===== config.mk =====
export PLATFORM = ihp-sg13g2
export DESIGN_NAME = multicycle_ctrl
export DESIGN_NICKNAME = d
export VERILOG_FILES = /design/src/rtl/multicycle_ctrl.sv
export SDC_FILE = /design/constraint.sdc
export NUM_CORES = 1
export LEC_CHECK = 0
export BUFFER_PORTS_ARGS = -buffer_cell sg13g2_buf_4
export CAP_MARGIN = 40
export CORE_UTILIZATION = 45
export CTS_CLUSTER_SIZE = 7
export DETAILED_ROUTE_END_ITERATION = 10
export GPL_TIMING_DRIVEN = 0
export PLACE_DENSITY = 0.91
export RECOVER_POWER = 100
export SYNTH_ARGS = -nofsm -noshare
export SYNTH_HDL_FRONTEND = slang
export SYNTH_SLANG_ARGS = --single-unit

===== constraint.sdc =====
create_clock -name i_clk -period 1.6 [get_ports i_clk]
set_clock_uncertainty 0.1 [all_clocks]
set_input_delay 0.32 -clock i_clk [delete_from_list [all_inputs] [get_ports i_clk]]
set_output_delay 0.32 -clock i_clk [all_outputs]
set_load 0.02 [all_outputs]

===== src/rtl/multicycle_ctrl.sv =====
// -----------------------------------------------------------------------------
// multicycle_ctrl
//   Multi-cycle sequencer for an RV32 datapath. Steps through
//   IDLE/FETCH/DECODE/EXEC/MEM/WB/TRAP and drives the datapath strobes. One
//   memory port is shared between instruction fetch and load/store. The port
//   uses a ready handshake. A wait timeout sends the block to TRAP.
//
// Optional feature macro: PERF_CNT_EN
//   defined   -> 32-bit cycle and retired-instruction counters
//   undefined -> no counter registers; o_cycle_cnt and o_instret_cnt read 0
//
// Parameters
//   MEM_WAIT_MAX  max consecutive mem_ready=0 cycles in FETCH/MEM (>=1)
//
// Ports
//   i_clk, i_rst      clock (rising edge), asynchronous active-high reset
//   i_run             start/continue, sampled in IDLE and at retire
//   i_op_code[6:0]    opcode from IR, valid in DECODE
//   i_mem_ready       memory completes the current access this cycle
//   o_pc_write        PC <= PC+4 (FETCH with mem_ready)
//   o_ir_write        IR <= rdata (same cycle as o_pc_write)
//   o_branch          branch evaluate (EXEC, B-type)
//   o_mem_read        read request (FETCH, MEM of loads)
//   o_mem_write       write request (MEM of stores)
//   o_mem_to_reg      writeback selects memory data (WB of loads)
//   o_alu_op[1:0]     00 add, 01 branch compare, 10 funct-decoded
//   o_alu_src         1 = immediate operand
//   o_reg_write_en    register file write (WB)
//   o_trap            high in TRAP (sticky until reset)
//   o_trap_cause[1:0] 00 none, 01 illegal, 10 fetch timeout, 11 data timeout
//   o_state[2:0]      IDLE=0 FETCH=1 DECODE=2 EXEC=3 MEM=4 WB=5 TRAP=6
//   o_cycle_cnt       active-cycle counter
//   o_instret_cnt     retired-instruction counter
// -----------------------------------------------------------------------------
module multicycle_ctrl #(
  parameter int MEM_WAIT_MAX = 15
) (
  input  logic        i_clk,
  input  logic        i_rst,
  input  logic        i_run,
  input  logic [6:0]  i_op_code,
  input  logic        i_mem_ready,
  output logic        o_pc_write,
  output logic        o_ir_write,
  output logic        o_branch,
  output logic        o_mem_read,
  output logic        o_mem_write,
  output logic        o_mem_to_reg,
  output logic [1:0]  o_alu_op,
  output logic        o_alu_src,
  output logic        o_reg_write_en,
  output logic        o_trap,
  output logic [1:0]  o_trap_cause,
  output logic [2:0]  o_state,
  output logic [31:0] o_cycle_cnt,
  output logic [31:0] o_instret_cnt
);

  localparam int WAIT_W = $clog2(MEM_WAIT_MAX + 1);
  localparam logic [WAIT_W-1:0] WAIT_LIMIT = WAIT_W'(MEM_WAIT_MAX);

  typedef enum logic [2:0] {
    ST_IDLE   = 3'd0,
    ST_FETCH  = 3'd1,
    ST_DECODE = 3'd2,
    ST_EXEC   = 3'd3,
    ST_MEM    = 3'd4,
    ST_WB     = 3'd5,
    ST_TRAP   = 3'd6
  } state_t;

  typedef enum logic [2:0] {
    OC_NONE  = 3'd0,
    OC_R     = 3'd1,
    OC_I     = 3'd2,
    OC_LOAD  = 3'd3,
    OC_STORE = 3'd4,
    OC_B     = 3'd5
  } op_class_t;

  // Map an opcode onto the instruction classes this sequencer supports.
  function automatic op_class_t decode_class(input logic [6:0] op);
    case (op)
      7'b0110011: return OC_R;
      7'b0010011: return OC_I;
      7'b0000011: return OC_LOAD;
      7'b0100011: return OC_STORE;
      7'b1100011: return OC_B;
      default:    return OC_NONE;
    endcase
  endfunction

  state_t            r_state;
  op_class_t         r_op_class;
  logic [WAIT_W-1:0] r_wait_cnt;
  logic [1:0]        r_trap_cause;

  state_t    w_next_state;
  state_t    w_boundary_state;
  op_class_t w_dec_class;
  logic      w_retire;
  logic      w_wait_expired;
  logic      w_wait_clear;
  logic      w_wait_inc;
  logic [1:0] w_trap_cause_next;

  // Next-state decode, retire detection and trap cause selection.
  always_comb begin
    w_next_state      = r_state;
    w_retire          = 1'b0;
    w_trap_cause_next = r_trap_cause;
    w_dec_class       = decode_class(i_op_code);
    w_boundary_state  = i_run ? ST_FETCH : ST_IDLE;
    // ready in the expiry cycle wins over the timeout
    w_wait_expired    = (r_wait_cnt == WAIT_LIMIT) && !i_mem_ready;
    case (r_state)
      ST_IDLE: begin
        if (i_run) begin
          w_next_state = ST_FETCH;
        end else begin
          w_next_state = ST_IDLE;
        end
      end
      ST_FETCH: begin
        if (i_mem_ready) begin
          w_next_state = ST_DECODE;
        end else if (w_wait_expired) begin
          w_next_state      = ST_TRAP;
          w_trap_cause_next = 2'b10;
        end else begin
          w_next_state = ST_FETCH;
        end
      end
      ST_DECODE: begin
        if (w_dec_class == OC_NONE) begin
          w_next_state      = ST_TRAP;
          w_trap_cause_next = 2'b01;
        end else begin
          w_next_state = ST_EXEC;
        end
      end
      ST_EXEC: begin
        case (r_op_class)
          OC_R, OC_I:        w_next_state = ST_WB;
          OC_LOAD, OC_STORE: w_next_state = ST_MEM;
          OC_B: begin
            w_retire     = 1'b1;
            w_next_state = w_boundary_state;
          end
          default: begin
            w_next_state      = ST_TRAP;
            w_trap_cause_next = 2'b01;
          end
        endcase
      end
      ST_MEM: begin
        if (i_mem_ready) begin
          if (r_op_class == OC_LOAD) begin
            w_next_state = ST_WB;
          end else begin
            w_retire     = 1'b1;
            w_next_state = w_boundary_state;
          end
        end else if (w_wait_expired) begin
          w_next_state      = ST_TRAP;
          w_trap_cause_next = 2'b11;
        end else begin
          w_next_state = ST_MEM;
        end
      end
      ST_WB: begin
        w_retire     = 1'b1;
        w_next_state = w_boundary_state;
      end
      ST_TRAP: w_next_state = ST_TRAP;
      default: w_next_state = ST_IDLE;
    endcase
    // the counter restarts whenever a new memory access begins
    w_wait_clear = (w_next_state != r_state) &&
                   ((w_next_state == ST_FETCH) || (w_next_state == ST_MEM));
    w_wait_inc   = ((r_state == ST_FETCH) || (r_state == ST_MEM)) &&
                   !i_mem_ready && !w_wait_expired;
  end

  // State register.
  always_ff @(posedge i_clk or posedge i_rst) begin
    if (i_rst) begin
      r_state <= ST_IDLE;
    end else begin
      r_state <= w_next_state;
    end
  end

  // Op class latched once in DECODE, used by EXEC/MEM/WB.
  always_ff @(posedge i_clk or posedge i_rst) begin
    if (i_rst) begin
      r_op_class <= OC_NONE;
    end else if (r_state == ST_DECODE) begin
      r_op_class <= w_dec_class;
    end else begin
      r_op_class <= r_op_class;
    end
  end

  // Trap cause register; only written on the transition into TRAP.
  always_ff @(posedge i_clk or posedge i_rst) begin
    if (i_rst) begin
      r_trap_cause <= 2'b00;
    end else begin
      r_trap_cause <= w_trap_cause_next;
    end
  end

  // Memory wait counter.
  always_ff @(posedge i_clk or posedge i_rst) begin
    if (i_rst) begin
      r_wait_cnt <= '0;
    end else if (w_wait_clear) begin
      r_wait_cnt <= '0;
    end else if (w_wait_inc) begin
      r_wait_cnt <= r_wait_cnt + WAIT_W'(1);
    end else begin
      r_wait_cnt <= r_wait_cnt;
    end
  end

  // Datapath strobes decoded from state and latched op class.
  always_comb begin
    o_pc_write     = 1'b0;
    o_ir_write     = 1'b0;
    o_branch       = 1'b0;
    o_mem_read     = 1'b0;
    o_mem_write    = 1'b0;
    o_mem_to_reg   = 1'b0;
    o_alu_op       = 2'b00;
    o_alu_src      = 1'b0;
    o_reg_write_en = 1'b0;
    case (r_state)
      ST_FETCH: begin
        o_mem_read = 1'b1;
        o_pc_write = i_mem_ready;
        o_ir_write = i_mem_ready;
      end
      ST_EXEC: begin
        case (r_op_class)
          OC_R:                    o_alu_op = 2'b10;
          OC_I, OC_LOAD, OC_STORE: o_alu_src = 1'b1;
          OC_B: begin
            o_alu_op = 2'b01;
            o_branch = 1'b1;
          end
          default:                 o_alu_op = 2'b00;
        endcase
      end
      ST_MEM: begin
        if (r_op_class == OC_LOAD) begin
          o_mem_read = 1'b1;
        end else begin
          o_mem_write = (r_op_class == OC_STORE);
        end
      end
      ST_WB: begin
        o_reg_write_en = 1'b1;
        o_mem_to_reg   = (r_op_class == OC_LOAD);
      end
      default: o_alu_op = 2'b00;
    endcase
  end

  assign o_state      = r_state;
  assign o_trap       = (r_state == ST_TRAP);
  assign o_trap_cause = r_trap_cause;

`ifdef PERF_CNT_EN
  logic [31:0] r_cycle_cnt;
  logic [31:0] r_instret_cnt;

  // Performance counters; both hold in IDLE and TRAP and wrap naturally.
  always_ff @(posedge i_clk or posedge i_rst) begin
    if (i_rst) begin
      r_cycle_cnt   <= 32'd0;
      r_instret_cnt <= 32'd0;
    end else begin
      if ((r_state != ST_IDLE) && (r_state != ST_TRAP)) begin
        r_cycle_cnt <= r_cycle_cnt + 32'd1;
      end else begin
        r_cycle_cnt <= r_cycle_cnt;
      end
      if (w_retire) begin
        r_instret_cnt <= r_instret_cnt + 32'd1;
      end else begin
        r_instret_cnt <= r_instret_cnt;
      end
    end
  end

  assign o_cycle_cnt   = r_cycle_cnt;
  assign o_instret_cnt = r_instret_cnt;
`else
  logic w_unused_retire;
  assign w_unused_retire = w_retire;
  assign o_cycle_cnt     = 32'd0;
  assign o_instret_cnt   = 32'd0;
`endif

endmodule

==> flow_metrics.py, run 1 <==
metrics = {
    "power_and_ir_drop": {
        "irDropWorstVdd_mv": 5.65,
        "leakagePower_nw": 97.2,
        "p_per_area_mw_per_mm2": 539,
    },
    "grt": {
        "grt.total_usage_pct": 7.79,
        "grt_max_degree": 9,
        "grt_pass1_wl_um": 9670,
        "grt_pass1_vias": 1455,
        "antenna_found_initial": 0,
        "overflow": 0,
    },
    "floorplanning": {
        "coreArea_sq_mm": 0.00477,
        "die-area_sq_mm": 0.0111,
        "row_count": 18,
        "fp.dieW_um": 105,
        "chipHeight_um": 105,
        "initial_core_util_pct": 46.7,
        "taps": 0,
        "num_io_pins": 91,
    },
    "clocking": {
        "htreeDepth": 1,
        "cts_buffer_depth": 2,
        "clkSinkCount": 12,
        "cts_tree": "built",
        "clock_latency_ns": 0.17,
        "holdBufCountCts": 0,
        "root_buffer": "buf_4",
        "cts_buffers": 3,
        "clk_pin_slew_ns": 0.05,
    },
    "timing": {
        "fin_setup_tns_ns": 0,
        "setup_viol": 0,
        "tightest_slew_ns": 0.295,
        "slew_viol_final": 0,
        "hold_violations": 0,
        "min_period_ns": 1.59,
        "slew_headroom_pct": 88.2,
        "max_freq_ghz": 0.631,
        "rsz0062_at_grt": "yes",
        "fin_crit_sh_pct": 99.1,
        "hold_slack_ns": 0.198,
        "drv_fanout": 0,
    },
    "placed_design": {
        "gp_congestion": 0.570,
        "hpwl_um": 4860,
        "port_buffers": 26,
    },
    "yosys": {
        "netlist_area_sq_mm": 0.00223,
        "synthTopCellsByArea": "dfrbpq_1 26%, buf_1 21%, nor3_1 4.5%",
        "yosys_warnings": 1,
        "synthCells": 197,
        "yosysTopAreaCell": "dfrbpq_1",
        "synth.avg_cell_area_sq_um": 11.3,
        "synth_cell_types": 28,
        "synth-seq-cells": 12,
        "synth_top_area_share_pct": 26.4,
        "seq_area_frac_synth_pct": 26.4,
    },
    "detailed_routing": {
        "top_layer_used": "Metal4",
        "drtIter0Drc": 177,
        "drc": 0,
        "drtAntennaViolNets": 0,
        "routed_wirelength_um": 6710,
        "route.metal3.wl_um": 2570,
        "vias": 1555,
        "metal2_length_um": 3670,
        "dr.pass1.iters": 4,
        "viasPerCell": 4.63,
        "routedWlPerCell_um": 20.0,
        "dr_wl_metal4_um": 470,
    },
    "setup_path": {
        "worstPathRequired_ns": 1.55,
        "crit_path_end_kind": "flip-flop",
        "cp-start-kind": "flip-flop",
        "arrival_ns": 1.54,
        "crit_fanout": 8,
        "crit_type": "flip-flop to flip-flop",
    },
    "layout": {
        "final_core_util_pct": 76.0,
        "antennaDiodeCount": 0,
        "fin_nets": 349,
        "layout_common_cells": "105 x buf_1, 64 x tielo, 29 x buf_4, 12 x nand2_1",
        "drive_gt1_share_pct": 19.3,
        "final_common_cell": "buf_1",
        "area_delta_synth_final_pct": 62.6,
    },
    "flow_run": {
        "maxCapViolations": 0,
    },
    "worst_hold_path": {
        "hold_path_class": "flip-flop to flip-flop",
    },
    "status": {
        "outcome": "finished clean",
    },
}
area by class of cell:
class,count,area [sq um]
fillers,228,1140
multi-input cells,102,1090
repair buffers,74,791
flip-flops and latches,12,599
plain buffers,70,573
tie cells,64,464
inverters,11,61.7
clock buffers,3,43.5
sequential cells by signal, summed over array words and instances (netlist names):
| name | count |
|---|---|
| o_state | 3 |
| r_op_class | 3 |
| r_wait_cnt | 4 |
| o_trap_cause | 2 |
worst max-delay path: stages, from the launching register on:
cell	delay (ns)
dfrbpq_2	0.21
buf_8	0.08
buf_8	0.08
nand2b_2	0.13
nand2b_1	0.13
a21o_1	0.14
a221oi_1	0.14
mux2_2	0.19
buf_2	0.10
nand4_1	0.11
nand3_1	0.06
cells in the mapped netlist:
library cell	number
buf_1	66
dfrbpq_1	12
nand2_1	12
inv_1	11
nor3_1	11
nand2b_1	8
nand4_1	8
nor2_1	8
o21ai_1	8
a21oi_1	7
nand3_1	6
nor2b_1	6
nand3b_1	5
a21o_1	4
a22oi_1	4
nor4_1	4
a221oi_1	2
and2_1	2
buf_4	2
buf_8	2
mux2_1	2
buf_2	1
mux2_2	1
or2_1	1
or3_2	1
or4_2	1
tielo	1
xnor2_1	1
report_power, final:
group | internal, mW | switching, mW
registers | 0.518 | 0.0487
clock network | 0.0690 | 0.0628
logic | 0.617 | 0.638
total | 1.20 | 0.750
what timing repair did:
action	4_1_cts	5_1_grt
cloned	0	0
setup endpoints to repair	5	9
pin swaps	4	13
resized for setup	11	25
setup buffers	27	16
kinds of logic after synthesis:
family                 synth area share, %
AO/OA/AOI/OAI                         11.6
flip-flops                            26.4
other                                0.326
AND/OR/NAND/NOR                       30.5
buffers and inverters                 28.0
XOR/XNOR                             0.652
multiplexers                          2.52
layer usage:
metal | up-vias | GRT usage [%]
Metal5 | - | 0
Metal4 | 0 | 0.133
Metal3 | 74 | 11.3
Metal2 | 655 | 20.9
Metal1 | 826 | -
stage by stage:
stage | std cells | worst slack [ns] | total power [mW] | cell area [sq um]
6_report | 336 | 0.0146 | 1.95 | 3620
5_1_grt | 336 | -0.0810 | 2.08 | 3620
4_1_cts | 323 | 0.00657 | 1.71 | 3410
3_5_place_dp | 293 | -0.106 | 1.42 | 3110
3_3_place_gp | 286 | -0.0546 | 1.38 | 3060
2_1_floorplan | 260 | 0.0838 | 1.19 | 2690
final timing paths:
path	from	cells past startpoint	endpoint	slack [ns]
max	o_state[2]	10	r_wait_cnt[2]	0.01
min	o_trap_cause[0]	2	o_trap_cause[0]	0.20
max reg2reg	o_state[2]	10	r_wait_cnt[2]	0.01
min reg2reg	o_trap_cause[0]	2	o_trap_cause[0]	0.20
max in group asynchronous	i_rst	3	o_state[0]	0.69
min in group asynchronous	i_rst	3	r_wait_cnt[3]	0.56
(Power assumes the default switching activity.)
==> run 2, diff against run 1 <==
GPL_TIMING_DRIVEN = not set   (was 0)
clock period = 1.64 ns   (was 1.6 ns; I/O delays follow)
==> flow_metrics.py, run 2 (same netlist as run 1, synthesis figures left out) <==
metrics = {
    "timing": {
        "slew_viol_final": 0,
        "max_freq_ghz": 0.634,
        "slew_headroom_pct": 90.3,
        "min_period_ns": 1.58,
        "hold_slack_ns": 0.191,
        "fin_setup_tns_ns": 0,
        "drv_fanout": 0,
        "hold_violations": 0,
        "tightest_slew_ns": 0.242,
        "fin_crit_sh_pct": 96.2,
        "setup_viol": 0,
    },
    "grt": {
        "overflow": 0,
        "grt_util_metal3_pct": 9.74,
        "grt_pass1_wl_um": 7820,
        "gr-usage-metal4_pct": 0,
        "gr-usage-metal2_pct": 16.2,
        "antenna_found_initial": 0,
        "grt_max_degree": 9,
        "grt.total_usage_pct": 6.30,
        "grt_pass1_vias": 1212,
        "top_usage_layer": "Metal2",
    },
    "power_and_ir_drop": {
        "pwr-share-seq_pct": 36.2,
        "irDropWorstVdd_mv": 3.25,
        "comb_power_share_pct": 55.8,
        "leakagePower_nw": 135,
        "switching_power_uw": 605,
        "pwr-share-clk_pct": 8.0,
        "p_per_area_mw_per_mm2": 563,
        "switching_share_pct": 38.9,
        "p_int_uw": 952,
    },
    "clocking": {
        "clock_latency_ns": 0.17,
        "cts_buffers": 3,
        "holdBufCountCts": 0,
        "clkSinkCount": 12,
        "cts_tree": "built",
        "cts_buffer_depth": 2,
        "clk_pin_slew_ns": 0.04,
        "root_buffer": "buf_4",
        "htreeDepth": 1,
    },
    "detailed_routing": {
        "drc": 0,
        "routed_wirelength_um": 5340,
        "routedWlPerCell_um": 22.0,
        "drtIter0Drc": 62,
        "vias": 1184,
        "viasPerCell": 4.89,
        "drtAntennaViolNets": 0,
        "dr.pass1.iters": 4,
    },
    "flow_run": {
        "maxCapViolations": 0,
    },
    "worst_hold_path": {
        "holdPathStages": 2,
        "hold_path_class": "flip-flop to flip-flop",
    },
    "setup_path": {
        "path_cells": "buf_8, nand2b_1, nor4_2, buf_1, or4_2, nor4_2, mux2_2, buf_2, nand4_1, o21ai_1",
        "arrival_ns": 1.52,
        "crit_cells": 10,
        "cp-start-kind": "flip-flop",
        "critical-path-top-cell-by-count": "nor4_2",
        "crit_path_end_kind": "flip-flop",
        "critPathTopFamily": "simple AND/OR/NAND/NOR gates",
        "worst_r2r_path_depth": 10,
        "crit_fanout": 6,
        "worstPathRequired_ns": 1.58,
        "path_buf_inv": 3,
        "slowest_stage": "dfrbpq_2",
        "crit_type": "flip-flop to flip-flop",
        "max_stage_delay_ns": 0.23,
    },
    "placed_design": {
        "dpl.cell_count": 233,
        "hpwl_um": 4380,
        "gp_congestion": 0.569,
        "port_buffers": 26,
    },
    "floorplanning": {
        "chipHeight_um": 105,
        "row_count": 18,
        "die-area_sq_mm": 0.0111,
        "taps": 0,
        "num_io_pins": 91,
        "fp.dieW_um": 105,
        "coreArea_sq_mm": 0.00477,
        "initial_core_util_pct": 46.7,
    },
    "layout": {
        "final_core_util_pct": 58.0,
        "antennaDiodeCount": 0,
        "largest_reg_flops": 4,
        "fin_nets": 255,
        "fin_cells": 242,
        "largest_register": "r_wait_cnt",
        "layout_common_cells": "64 x tielo, 27 x buf_4, 18 x buf_1, 12 x nand2_1",
        "final_common_cell": "tielo",
        "drive_gt1_share_pct": 17.8,
        "area_delta_synth_final_pct": 24.1,
    },
    "status": {
        "outcome": "finished clean",
    },
}
run 2: changes by cell type in the layout (fill, tap and decap cells not counted), sizes merged:
cell	delta
buf	-94
run 2: layout make-up:
type                            instances  area, sq um
Fill cell                             291         2000
Multi-Input combinational cell        102         1030
Sequential cell                        12          595
Timing Repair Buffer                   50          572
Tie cell                               64          464
Inverter                               11         59.9
Clock buffer                            3         43.5
run 2: metrics by stage:
step / power (mW) / area, sq um / setup WS [ns]
floorplan: 1.16 / 2690 / 0.124
global placement: 1.30 / 2630 / 0.0529
detailed placement: 1.33 / 2630 / -0.000724
CTS: 1.45 / 2680 / 0.0156
global route: 1.66 / 2770 / -0.0295
finish: 1.56 / 2770 / 0.0617
run 2: power by group through the flow:
| stage | Sequential, mW | Clock, mW | Combinational [mW] |
|---|---|---|---|
| floorplan | 0.558 | 0 | 0.600 |
| global placement | 0.554 | 0 | 0.751 |
| detailed placement | 0.556 | 0 | 0.769 |
| CTS | 0.552 | 0.125 | 0.773 |
| global route | 0.572 | 0.135 | 0.955 |
| finish | 0.564 | 0.124 | 0.869 |
run 2: final timing paths:
| check | from | slack, ns | to |
|---|---|---|---|
| worst max register to register | o_state[2] | 0.06 | r_wait_cnt[0] |
| max in group asynchronous | i_rst | 0.62 | r_wait_cnt[1] |
| worst min-delay path | o_trap_cause[0] | 0.19 | o_trap_cause[0] |
| worst min register to register | o_trap_cause[0] | 0.19 | o_trap_cause[0] |
| min in group asynchronous | i_rst | 0.51 | r_op_class[2] |
| worst max-delay path | o_state[2] | 0.06 | r_wait_cnt[0] |
run 2: metal layers:
metal	vias to the layer above	wire length [um]
Metal5	-	0
Metal4	0	146
Metal3	37	2210
Metal2	514	2980
Metal1	633	-
run 2: worst reg2reg max path: stages (launching register included):
cell and delay (ns):
dfrbpq_2 0.23, buf_8 0.10, nand2b_1 0.08, nor4_2 0.06, buf_1 0.08, or4_2 0.22, nor4_2 0.15, mux2_2 0.17
buf_2 0.10, nand4_1 0.11, o21ai_1 0.05
run 2: what timing repair did:
item,4_1_cts,5_1_grt
setup endpoints to repair,1,4
pin swaps,0,6
hold endpoints to repair,0,0
gates resized for setup,1,10
setup buffers,0,6
